--- src/rtl/seq_addsub_cla.sv ---
// -----------------------------------------------------------------------------
// seq_addsub_cla
//   Multi-cycle two's-complement adder/subtractor. A WIDTH-bit operand pair is
//   resolved CHUNK bits per clock by a single carry-lookahead slice. The carry
//   between chunks is held in a register, so one operation takes
//   N = WIDTH/CHUNK RUN cycles.
//
//   Add      : sum = a + b + cin
//   Subtract : sum = a + ~b + ~cin  (= a - b - cin); cout = 1 means no borrow
//
// Ports
//   i_clk        rising-edge clock
//   i_rst        synchronous, active-high reset (priority over everything)
//   i_in_valid   operands and mode valid
//   o_in_ready   block can accept an operation (IDLE)
//   i_a, i_b     WIDTH-bit operands
//   i_cin        carry-in (add) / borrow-in (subtract)
//   i_sub        0: add, 1: subtract
//   o_out_valid  result valid (DONE)
//   i_out_ready  consumer accepts the result
//   o_sum        WIDTH-bit result (partial during RUN, valid only in DONE)
//   o_cout       carry out of bit WIDTH-1
//   o_ovf        signed overflow (carry into MSB XOR carry out of MSB)
//   o_zero       final sum is zero
// -----------------------------------------------------------------------------
module seq_addsub_cla #(
  parameter int WIDTH = 32,
  parameter int CHUNK = 4
) (
  input  logic             i_clk,
  input  logic             i_rst,
  input  logic             i_in_valid,
  output logic             o_in_ready,
  input  logic [WIDTH-1:0] i_a,
  input  logic [WIDTH-1:0] i_b,
  input  logic             i_cin,
  input  logic             i_sub,
  output logic             o_out_valid,
  input  logic             i_out_ready,
  output logic [WIDTH-1:0] o_sum,
  output logic             o_cout,
  output logic             o_ovf,
  output logic             o_zero
);

  localparam int N  = WIDTH / CHUNK;
  // Counter is at least one bit wide so that the N = 1 case still elaborates.
  localparam int CW = (N > 1) ? $clog2(N) : 1;
  localparam logic [CW-1:0]    LAST_CNT   = CW'(N - 1);
  localparam logic [WIDTH-1:0] CHUNK_MASK = WIDTH'({CHUNK{1'b1}});

  localparam logic [1:0] ST_IDLE = 2'd0;
  localparam logic [1:0] ST_RUN  = 2'd1;
  localparam logic [1:0] ST_DONE = 2'd2;

  // Reject operand widths that do not split into whole chunks.
  if (WIDTH % CHUNK != 0) begin : g_bad_params
    $error("seq_addsub_cla: WIDTH must be an integer multiple of CHUNK");
  end

  logic [1:0]       r_state;
  logic [CW-1:0]    r_cnt;
  logic [WIDTH-1:0] r_a;
  logic [WIDTH-1:0] r_b;        // already inverted for subtract
  logic             r_carry;
  logic [WIDTH-1:0] r_sum;
  logic             r_cout;
  logic             r_ovf;
  logic             r_zero;
  logic             r_in_ready;
  logic             r_out_valid;

  logic [31:0]      w_base;
  logic [CHUNK-1:0] w_a_chunk;
  logic [CHUNK-1:0] w_b_chunk;
  logic [CHUNK-1:0] w_g;
  logic [CHUNK-1:0] w_p;
  logic [CHUNK:0]   w_c;
  logic [CHUNK-1:0] w_slice_sum;
  logic [WIDTH-1:0] w_sum_next;
  logic             w_last;

  // Shift-based chunk selection keeps the index arithmetic width-clean.
  assign w_base    = 32'(r_cnt) * 32'(CHUNK);
  assign w_a_chunk = CHUNK'(r_a >> w_base);
  assign w_b_chunk = CHUNK'(r_b >> w_base);
  assign w_last    = (r_cnt == LAST_CNT);

  // Carry-lookahead slice: every carry is formed directly from g/p terms and
  // the incoming chunk carry, not rippled bit to bit.
  always_comb begin : p_cla
    logic v_acc;
    logic v_prod;
    w_g    = w_a_chunk & w_b_chunk;
    w_p    = w_a_chunk ^ w_b_chunk;
    w_c    = {(CHUNK + 1){1'b0}};
    w_c[0] = r_carry;
    v_acc  = 1'b0;
    v_prod = 1'b0;
    for (int i = 0; i < CHUNK; i++) begin
      v_acc  = w_g[i];
      v_prod = w_p[i];
      for (int j = i - 1; j >= 0; j--) begin
        v_acc  = v_acc | (v_prod & w_g[j]);
        v_prod = v_prod & w_p[j];
      end
      w_c[i+1] = v_acc | (v_prod & r_carry);
    end
    w_slice_sum = w_p ^ w_c[CHUNK-1:0];
  end

  // Merge the freshly computed chunk into the running sum.
  always_comb begin
    w_sum_next = (r_sum & ~(CHUNK_MASK << w_base)) |
                 (WIDTH'(w_slice_sum) << w_base);
  end

  // Control FSM plus datapath registers; reset aborts any operation in flight.
  always_ff @(posedge i_clk) begin
    if (i_rst) begin
      r_state     <= ST_IDLE;
      r_cnt       <= {CW{1'b0}};
      r_a         <= {WIDTH{1'b0}};
      r_b         <= {WIDTH{1'b0}};
      r_carry     <= 1'b0;
      r_sum       <= {WIDTH{1'b0}};
      r_cout      <= 1'b0;
      r_ovf       <= 1'b0;
      r_zero      <= 1'b0;
      r_in_ready  <= 1'b1;
      r_out_valid <= 1'b0;
    end else begin
      case (r_state)
        ST_IDLE: begin
          if (i_in_valid) begin
            r_a        <= i_a;
            r_b        <= i_sub ? ~i_b : i_b;
            r_carry    <= i_sub ? ~i_cin : i_cin;
            r_cnt      <= {CW{1'b0}};
            r_in_ready <= 1'b0;
            r_state    <= ST_RUN;
          end else begin
            r_state    <= ST_IDLE;
          end
        end
        ST_RUN: begin
          r_sum   <= w_sum_next;
          r_carry <= w_c[CHUNK];
          if (w_last) begin
            // The last slice holds the MSB, so its carries give the flags.
            r_cout      <= w_c[CHUNK];
            r_ovf       <= w_c[CHUNK] ^ w_c[CHUNK-1];
            r_zero      <= (w_sum_next == {WIDTH{1'b0}});
            r_out_valid <= 1'b1;
            r_state     <= ST_DONE;
          end else begin
            r_cnt       <= r_cnt + CW'(1);
          end
        end
        ST_DONE: begin
          if (i_out_ready) begin
            r_out_valid <= 1'b0;
            r_in_ready  <= 1'b1;
            r_state     <= ST_IDLE;
          end else begin
            r_state     <= ST_DONE;
          end
        end
        default: begin
          r_out_valid <= 1'b0;
          r_in_ready  <= 1'b1;
          r_state     <= ST_IDLE;
        end
      endcase
    end
  end

  assign o_in_ready  = r_in_ready;
  assign o_out_valid = r_out_valid;
  assign o_sum       = r_sum;
  assign o_cout      = r_cout;
  assign o_ovf       = r_ovf;
  assign o_zero      = r_zero;

endmodule

--- config.mk ---
export PLATFORM = asap7
export DESIGN_NAME = seq_addsub_cla
export DESIGN_NICKNAME = d
export VERILOG_FILES = /design/src/rtl/seq_addsub_cla.sv
export SDC_FILE = /design/constraint.sdc
export NUM_CORES = 1
export LEC_CHECK = 0
export BUFFER_PORTS_ARGS = -buffer_cell BUFx2_ASAP7_75t_R
export CAP_MARGIN = 10
export CELL_PAD_IN_SITES_DETAIL_PLACEMENT = 1
export CELL_PAD_IN_SITES_GLOBAL_PLACEMENT = 1
export CORE_ASPECT_RATIO = 1.2
export CORE_UTILIZATION = 35
export CORNER = BC
export DETAILED_ROUTE_END_ITERATION = 16
export PLACE_DENSITY = 0.75
export SYNTH_ARGS = -nofsm -noshare
export SYNTH_HDL_FRONTEND = slang
export SYNTH_SLANG_ARGS = --single-unit
export TNS_END_PERCENT = 1
--- constraint.sdc ---
# times in ps, capacitances in fF
create_clock -name i_clk -period 430 [get_ports i_clk]
set_input_delay 86 -clock i_clk [delete_from_list [all_inputs] [get_ports i_clk]]
set_output_delay 86 -clock i_clk [all_outputs]
set_load 5 [all_outputs]
==> summary.md, run 1 <==
| Metric | Value |
|---|---|
| DRT iter0 DRCs | `180` |
| Die Y-Extent | `between 15 and 20 um` |
| Most frequent cells in the layout | `OA211x2 (114), DFFHQNx1 (107), BUFx2 (106)` |
| Synth area leader | `DFFHQNx1` |
| FP Rows | `62` |
| Commonest non-fill, non-tap cell in the layout | `OA211x2` |
| First-pass GRT wire length | `2.972 mm` |
| Core ar. | `236.8 um2` |
| Nets | `about 800` |
| Clock Sinks | `107` |
| Fin crit share | `94.03%` |
| DR vias | `roughly 6000` |
| Reg2reg start | `r_cnt[1]` |
| Clock skew | `4.620 ps` |
| RR Endpoint | `o_zero` |
| Worst setup EP type | `register` |
| Setup TNS | `0 ps` |
| Die X | `16.19 um` |
| Slew HR | `53.26%` |
| Post-place instance area | `92.87 um2` |
| # resized after CTS | `0` |
| Final std cells w/o fill | `854` |
| Pin count of the biggest net entering global routing | `67` |
| Largest family of logic cells by synthesized area | `compound AO/OA/AOI/OAI gates` |
| TritonRoute pass-1 iters | `4` |
| Max Cap Violations | `0` |
| Worst hold start | `o_in_ready` |
| Fin area | `95.79 um2` |
| Adder-cell share of the synthesized area | `0.7930%` |
| Setup Viol. Count Final | `0` |
| Num CTS Buffers | `9` |
| Simple-gate share of the synthesized area | `18.19%` |
| Synth cell types | `44` |
| CP required | `around 480 ps` |
| WL/cell | `2.267 um` |
| Reg-to-reg slack, setup | `26 ps` |
| CP Class | `reg -> reg` |
| Routed Antenna Nets | `0` |
| #FFs+latches synth | `107` |
| FMAX | `2473 MHz` |
| R2R cell count | `14` |
| # DRC | `0` |
| H-tree Lvls | `3` |
| Max-slew violation count | `0` |
| Slew @ Worst Pin | `around 150 ps` |
| Synth warn | `1` |
| GRT Util Overall | `7.530%` |
| Net Count, Synth | `717` |
| WHS Endpoint | `o_in_ready` |
| Time the worst path needs with I/O delays and setup | `between 400 and 500 ps` |
| Final Routed Wirelength | `1.936 mm` |
| WP data arrival | `between 400 and 500 ps` |
| Crit start category | `register` |
| Hold-fix buffers, CTS | `0` |
| IO Pins | `107` |
| Final core occ | `40.45%` |
| Sequential area share after synthesis | `around 37%` |
| Pwr dens | `between 9000 and 10000 nW/um2` |
| CTS root buf | `BUFx4` |
| Starting density of the core | `between 30% and 40%` |
| Syn Inst Count | `around 650` |
| Clock Latency Late Sink | `a little over 50 ps` |
| Clk buf depth | `2` |
| CTS tree | `done` |
| Area contributors post-synth | `DFFHQNx1 (37%), OA211x2 (16%), NAND2x1 (9.2%)` |
| Avg Inst Size Synth | `between 0.1 and 0.15 um2` |
| Total power | `0.9328 mW` |
| XOR/XNOR Fraction of Synth Area | `7.223%` |
| Final GP Congestion | `approximately 0.56` |
| Share of the synthesized area in the top cell type | `36.89%` |
| P_leak | `approximately 65 nW` |
| Number of I/O port buffers | `106` |
| Worst hold path class | `reg -> reg` |
| Clk slew on worst S/H paths | `23 ps` |
| Post-synthesis cell area | `84.58 um2` |
| Max VDD drop | `0.002412 V` |
| Vias/cell | `between 7 and 8` |
| GRT overflow | `0` |
| CP max FO | `13` |
| Die Footprint | `308.1 um2` |
| Detailed-placement wirelength estimate | `roughly 1.5 mm` |
| Hold path depth | `2` |
| Fraction of layout cells with a size suffix above 1 | `48.22%` |
| Area fraction in compound gates after synthesis | `28.43%` |
| Synth-to-Final Area Change | `13.26%` |
| Vias in the first global route | `5848` |
| Final Hold Viols | `0` |
| Post CTS Setup Buffer Count | `0` |
| N_diodes | `0` |
| Status | `finished clean` |
| Placed insts | `837` |
| RSZ-0062 raised after global routing | `false` |
## power by group
group	internal [mW]	total, mW	switching (mW)
combinational	0.116	0.225	0.109
sequential	0.404	0.423	0.0191
clock	0.152	0.285	0.133
total	0.672	0.933	0.261
## stage by stage
stage          hold WS (ps)  setup slack (ps)
2_1_floorplan         43.27             19.40
3_3_place_gp          44.85             16.11
3_5_place_dp          44.94             8.889
4_1_cts               45.87             11.74
5_1_grt               44.71             11.62
6_report              46.03             25.65
## Yosys cell counts
master	number
AND2x4	1
OA22x2	2
AO211x2	1
AO21x1	58
OR3x1	15
BUFx12f	2
XOR2x2	28
XNOR2x2	9
INVx5	1
OA33x2	1
BUFx6f	2
NAND3x1	2
AND5x1	1
OA211x2	114
NAND2x1	89
AND4x1	5
AO32x1	6
OA221x2	1
BUFx4f	2
INVx2	1
OAI22x1	1
AO22x2	1
AOI211x1	4
FAx1	2
NOR2x1	6
MAJx2	2
INVx1	60
AO221x1	1
OA31x2	1
NOR2x2	2
AO22x1	2
OAI21x1	3
DFFHQNx1	107
AO33x2	1
BUFx3	4
AOI22x1	1
AND2x2	30
XOR2x1	1
OA21x2	4
AND3x1	10
BUFx2	41
OR2x2	10
AOI21x1	6
OA222x2	4
## final cells by class
| type | instances | area (um2) |
|---|---|---|
| clock buffers | 13 | 2.347 |
| clock inverters | 2 | 0.3937 |
| fillers | 1450 | 141.0 |
| inverters | 62 | 2.799 |
| multi-input cells | 425 | 46.34 |
| flip-flops and latches | 107 | 31.20 |
| well taps | 124 | 3.616 |
| repair buffers | 121 | 9.098 |
## routing by layer
metal / vias up / wire length, um / track usage [%] / share of wire, %
M1: 2395 / - / - / -
M2: 3371 / 769 / 16.54 / 40
M3: 255 / 950 / 15.20 / 49
M4: 73 / 117 / 1.909 / 6.0
M5: 0 / 100 / 3.075 / 5.2
M6: 0 / 0 / 0 / 0
M7: - / 0 / 0 / 0
## worst max path at each step
| stage | startpoint | end | slack, ps | cells after the start |
|---|---|---|---|---|
| 2_1_floorplan | r_cnt[1] | o_zero | 19 | 17 |
| 3_3_place_gp | r_cnt[1] | o_zero | 16 | 13 |
| 3_5_place_dp | r_cnt[1] | o_zero | 9 | 13 |
| 4_1_cts | r_cnt[1] | o_zero | 12 | 13 |
| 5_1_grt | r_cnt[1] | o_zero | 12 | 14 |
| 6_report | r_cnt[1] | o_zero | 26 | 14 |
## flip-flops by register name, summed over array words and instances, names as in the netlist
name / count
r_a: 32
r_state: 2
o_sum: 32
o_out_valid: 1
r_b: 32
o_zero: 1
o_ovf: 1
o_in_ready: 1
r_cnt: 3
r_carry: 1
o_cout: 1
## worst max-delay path, stage by stage, from the launching register on
cell and delay, ps:
DFFHQNx1 72, NAND2x1 39, OA222x2 35, AND2x2 16, AOI21x1 9, FAx1 34
INVx1 20, FAx1 31, BUFx3 18, OA211x2 19, OA211x2 19, AND4x1 22
AND3x1 17, AND5x1 29, AO21x1 14
## kinds of logic after synthesis
logic type               count (synthesis)
AO/OA/AOI/OAI                          212
buffers and inverters                  113
flip-flops                             107
adder cells (fa/ha/maj)                  4
XOR/XNOR                                38
AND/OR/NAND/NOR                        171
Note: power is estimated with default switching activity, not from simulation.
==> inputs of run 2 (changes only) <==
==> constraint.sdc (replaced) <==
# times in ps, capacitances in fF
create_clock -name i_clk -period 430 [get_ports i_clk]
set_input_delay 107.5 -clock i_clk [delete_from_list [all_inputs] [get_ports i_clk]]
set_output_delay 107.5 -clock i_clk [all_outputs]
set_load 5 [all_outputs]
==> run 2 against run 1 <==
Net effect: first-iteration DRC count grew 0.56%; fmax grew 2.1%; sequential share of layout area grew 0.089 points; critical path depth grew 1; setup slack gained 8.2 ps; cell count is the same; clock power shrank 1%; core utilization shrank 0.11 points; combinational power is essentially flat.
==> summary.md, run 2 (synthesis results as in run 1) <==
| Metric | Value |
|---|---|
| Status | `finished clean` |
| Worst hold slack | `46.54 ps` |
| WL/cell | `2.232 um` |
| Multi-input gate area | `46.34 um2` |
| Slew HR | `34.06%` |
| IO Pins | `107` |
| Clock power share | `30.2%` |
| Number of I/O port buffers | `106` |
| Max-slew violation count | `0` |
| N_diodes | `0` |
| Final Hold Viols | `0` |
| First-pass GRT wire length | `2.909 mm` |
| CP max FO | `21` |
| Pwr dens | `around 9700 nW/um2` |
| Routed Antenna Nets | `0` |
| WP data arrival | `~440 ps` |
| Max VDD drop | `0.002849 V` |
| Vias/cell | `7.020` |
| Time the worst path needs with I/O delays and setup | `~400 ps` |
| Die X | `16.19 um` |
| RSZ-0062 raised after global routing | `false` |
| Fin crit share | `92.13%` |
| Seq pwr share | `between 40% and 50%` |
| M3 wire length | `approximately 950 um` |
| Setup TNS | `0 ps` |
| Clock skew | `4.031 ps` |
| Final GP Congestion | `0.5600` |
| TritonRoute pass-1 iters | `4` |
| Switching share of total power | `28.04%` |
| CTS tree | `done` |
| Slew @ Worst Pin | `211.0 ps` |
| GRT Util Overall | `7.372%` |
| Fill count | `1462` |
| Final std cells w/o fill | `about 850` |
| Placed insts | `approximately 840` |
| FP Rows | `between 60 and 70` |
| Die Footprint | `between 300 and 400 um2` |
| Die Y-Extent | `19.03 um` |
| DRT iter0 DRCs | `181` |
| DR vias | `5995` |
| Max Cap Violations | `0` |
| Most frequent cells in the layout | `OA211x2 (114), DFFHQNx1 (107), BUFx2 (106)` |
| Worst setup EP type | `register` |
| Core ar. | `236.8 um2` |
| Nets | `~800` |
| Num CTS Buffers | `9` |
| Vias in the first global route | `5676` |
| GRT overflow | `0` |
| Clock Latency Late Sink | `just over 50 ps` |
| Reg area | `31.20 um2` |
| CTS root buf | `BUFx4` |
| Routed wl M4 | `114 um` |
| Synth-to-Final Area Change | `12.95%` |
| Pin count of the biggest net entering global routing | `roughly 100` |
| CP Class | `reg -> reg` |
| Setup Viol. Count Final | `0` |
| Final core occ | `40.33%` |
| P_leak | `65.03 nW` |
| Sw power | `about 0.26 mW` |
| # DRC | `0` |
| Final Routed Wirelength | `1.906 mm` |
| Commonest non-fill, non-tap cell in the layout | `OA211x2` |
| Combinational power share | `24.3%` |
| Fraction of layout cells with a size suffix above 1 | `48.22%` |
| Clk slew on worst S/H paths | `25 ps` |
| Total power | `0.9288 mW` |
| Clk buf depth | `2` |
| Pint | `0.6683 mW` |
| Worst hold path class | `reg -> reg` |
| Crit start category | `register` |
| DRT M2 WL | `752 um` |
| Detailed-placement wirelength estimate | `1.441 mm` |
| Clock Sinks | `107` |
| FMAX | `2524 MHz` |
| H-tree Lvls | `3` |
| CP required | `473 ps` |
| Starting density of the core | `35.71%` |
==> run 2: power by group through the flow <==
stage / sequential, mW / clock, mW / combinational [mW]
floorplan: 0.433 / 0 / 0.187
global placement: 0.438 / 0 / 0.220
detailed placement: 0.438 / 0 / 0.221
CTS: 0.423 / 0.283 / 0.222
global route: 0.424 / 0.292 / 0.235
finish: 0.423 / 0.281 / 0.226
==> run 2: timing repair <==
item,4_1_cts,5_1_grt
hold buffers,0,0
setup buffers,0,2
resized for setup,0,0
setup endpoints to repair,0,1
==> run 2: path summary, 6_finish.rpt <==
check	start	endpoint	slack (ps)	cells past startpoint
max	r_cnt[1]	o_zero	34	15
min	o_in_ready	o_in_ready	47	2
max reg2reg	r_cnt[1]	o_zero	34	15
min reg2reg	o_in_ready	o_in_ready	47	2
==> run 2: through the flow <==
stage | cell area, um2 | setup slack [ps]
after floorplan | 84.58 | 19.40
after global placement | 92.87 | 19.96
after detailed placement | 92.87 | 16.56
after CTS | 95.35 | 18.63
after global routing | 95.53 | 18.40
final | 95.53 | 33.86
==> run 2: layout make-up <==
class	count	share of cell area, %
Clock buffer	13	2.366
Tap cell	124	3.785
Timing Repair Buffer	121	9.524
Inverter	62	2.930
Clock inverter	2	0.2289
Sequential cell	107	32.66
Multi-Input combinational cell	425	48.50
==> run 2: critical path, stage by stage (launching register included) <==
cell,delay (ps)
DFFHQNx1,68
INVx5,25
AO21x1,23
OA222x2,22
AND2x2,15
AOI21x1,11
FAx1,26
INVx1,21
FAx1,35
BUFx3,18
OA211x2,19
OA211x2,19
AND4x1,21
AND3x1,17
AND5x1,29
AO21x1,14
==> run 2: layer usage <==
layer | share of wire [%] | track usage (%) | vias up
M1 | - | - | 2395
M2 | 39 | 16.39 | 3284
M3 | 50 | 14.86 | 247
M4 | 6.0 | 1.871 | 69
M5 | 4.8 | 2.800 | 0
M6 | 0 | 0 | 0
M7 | 0 | 0 | -
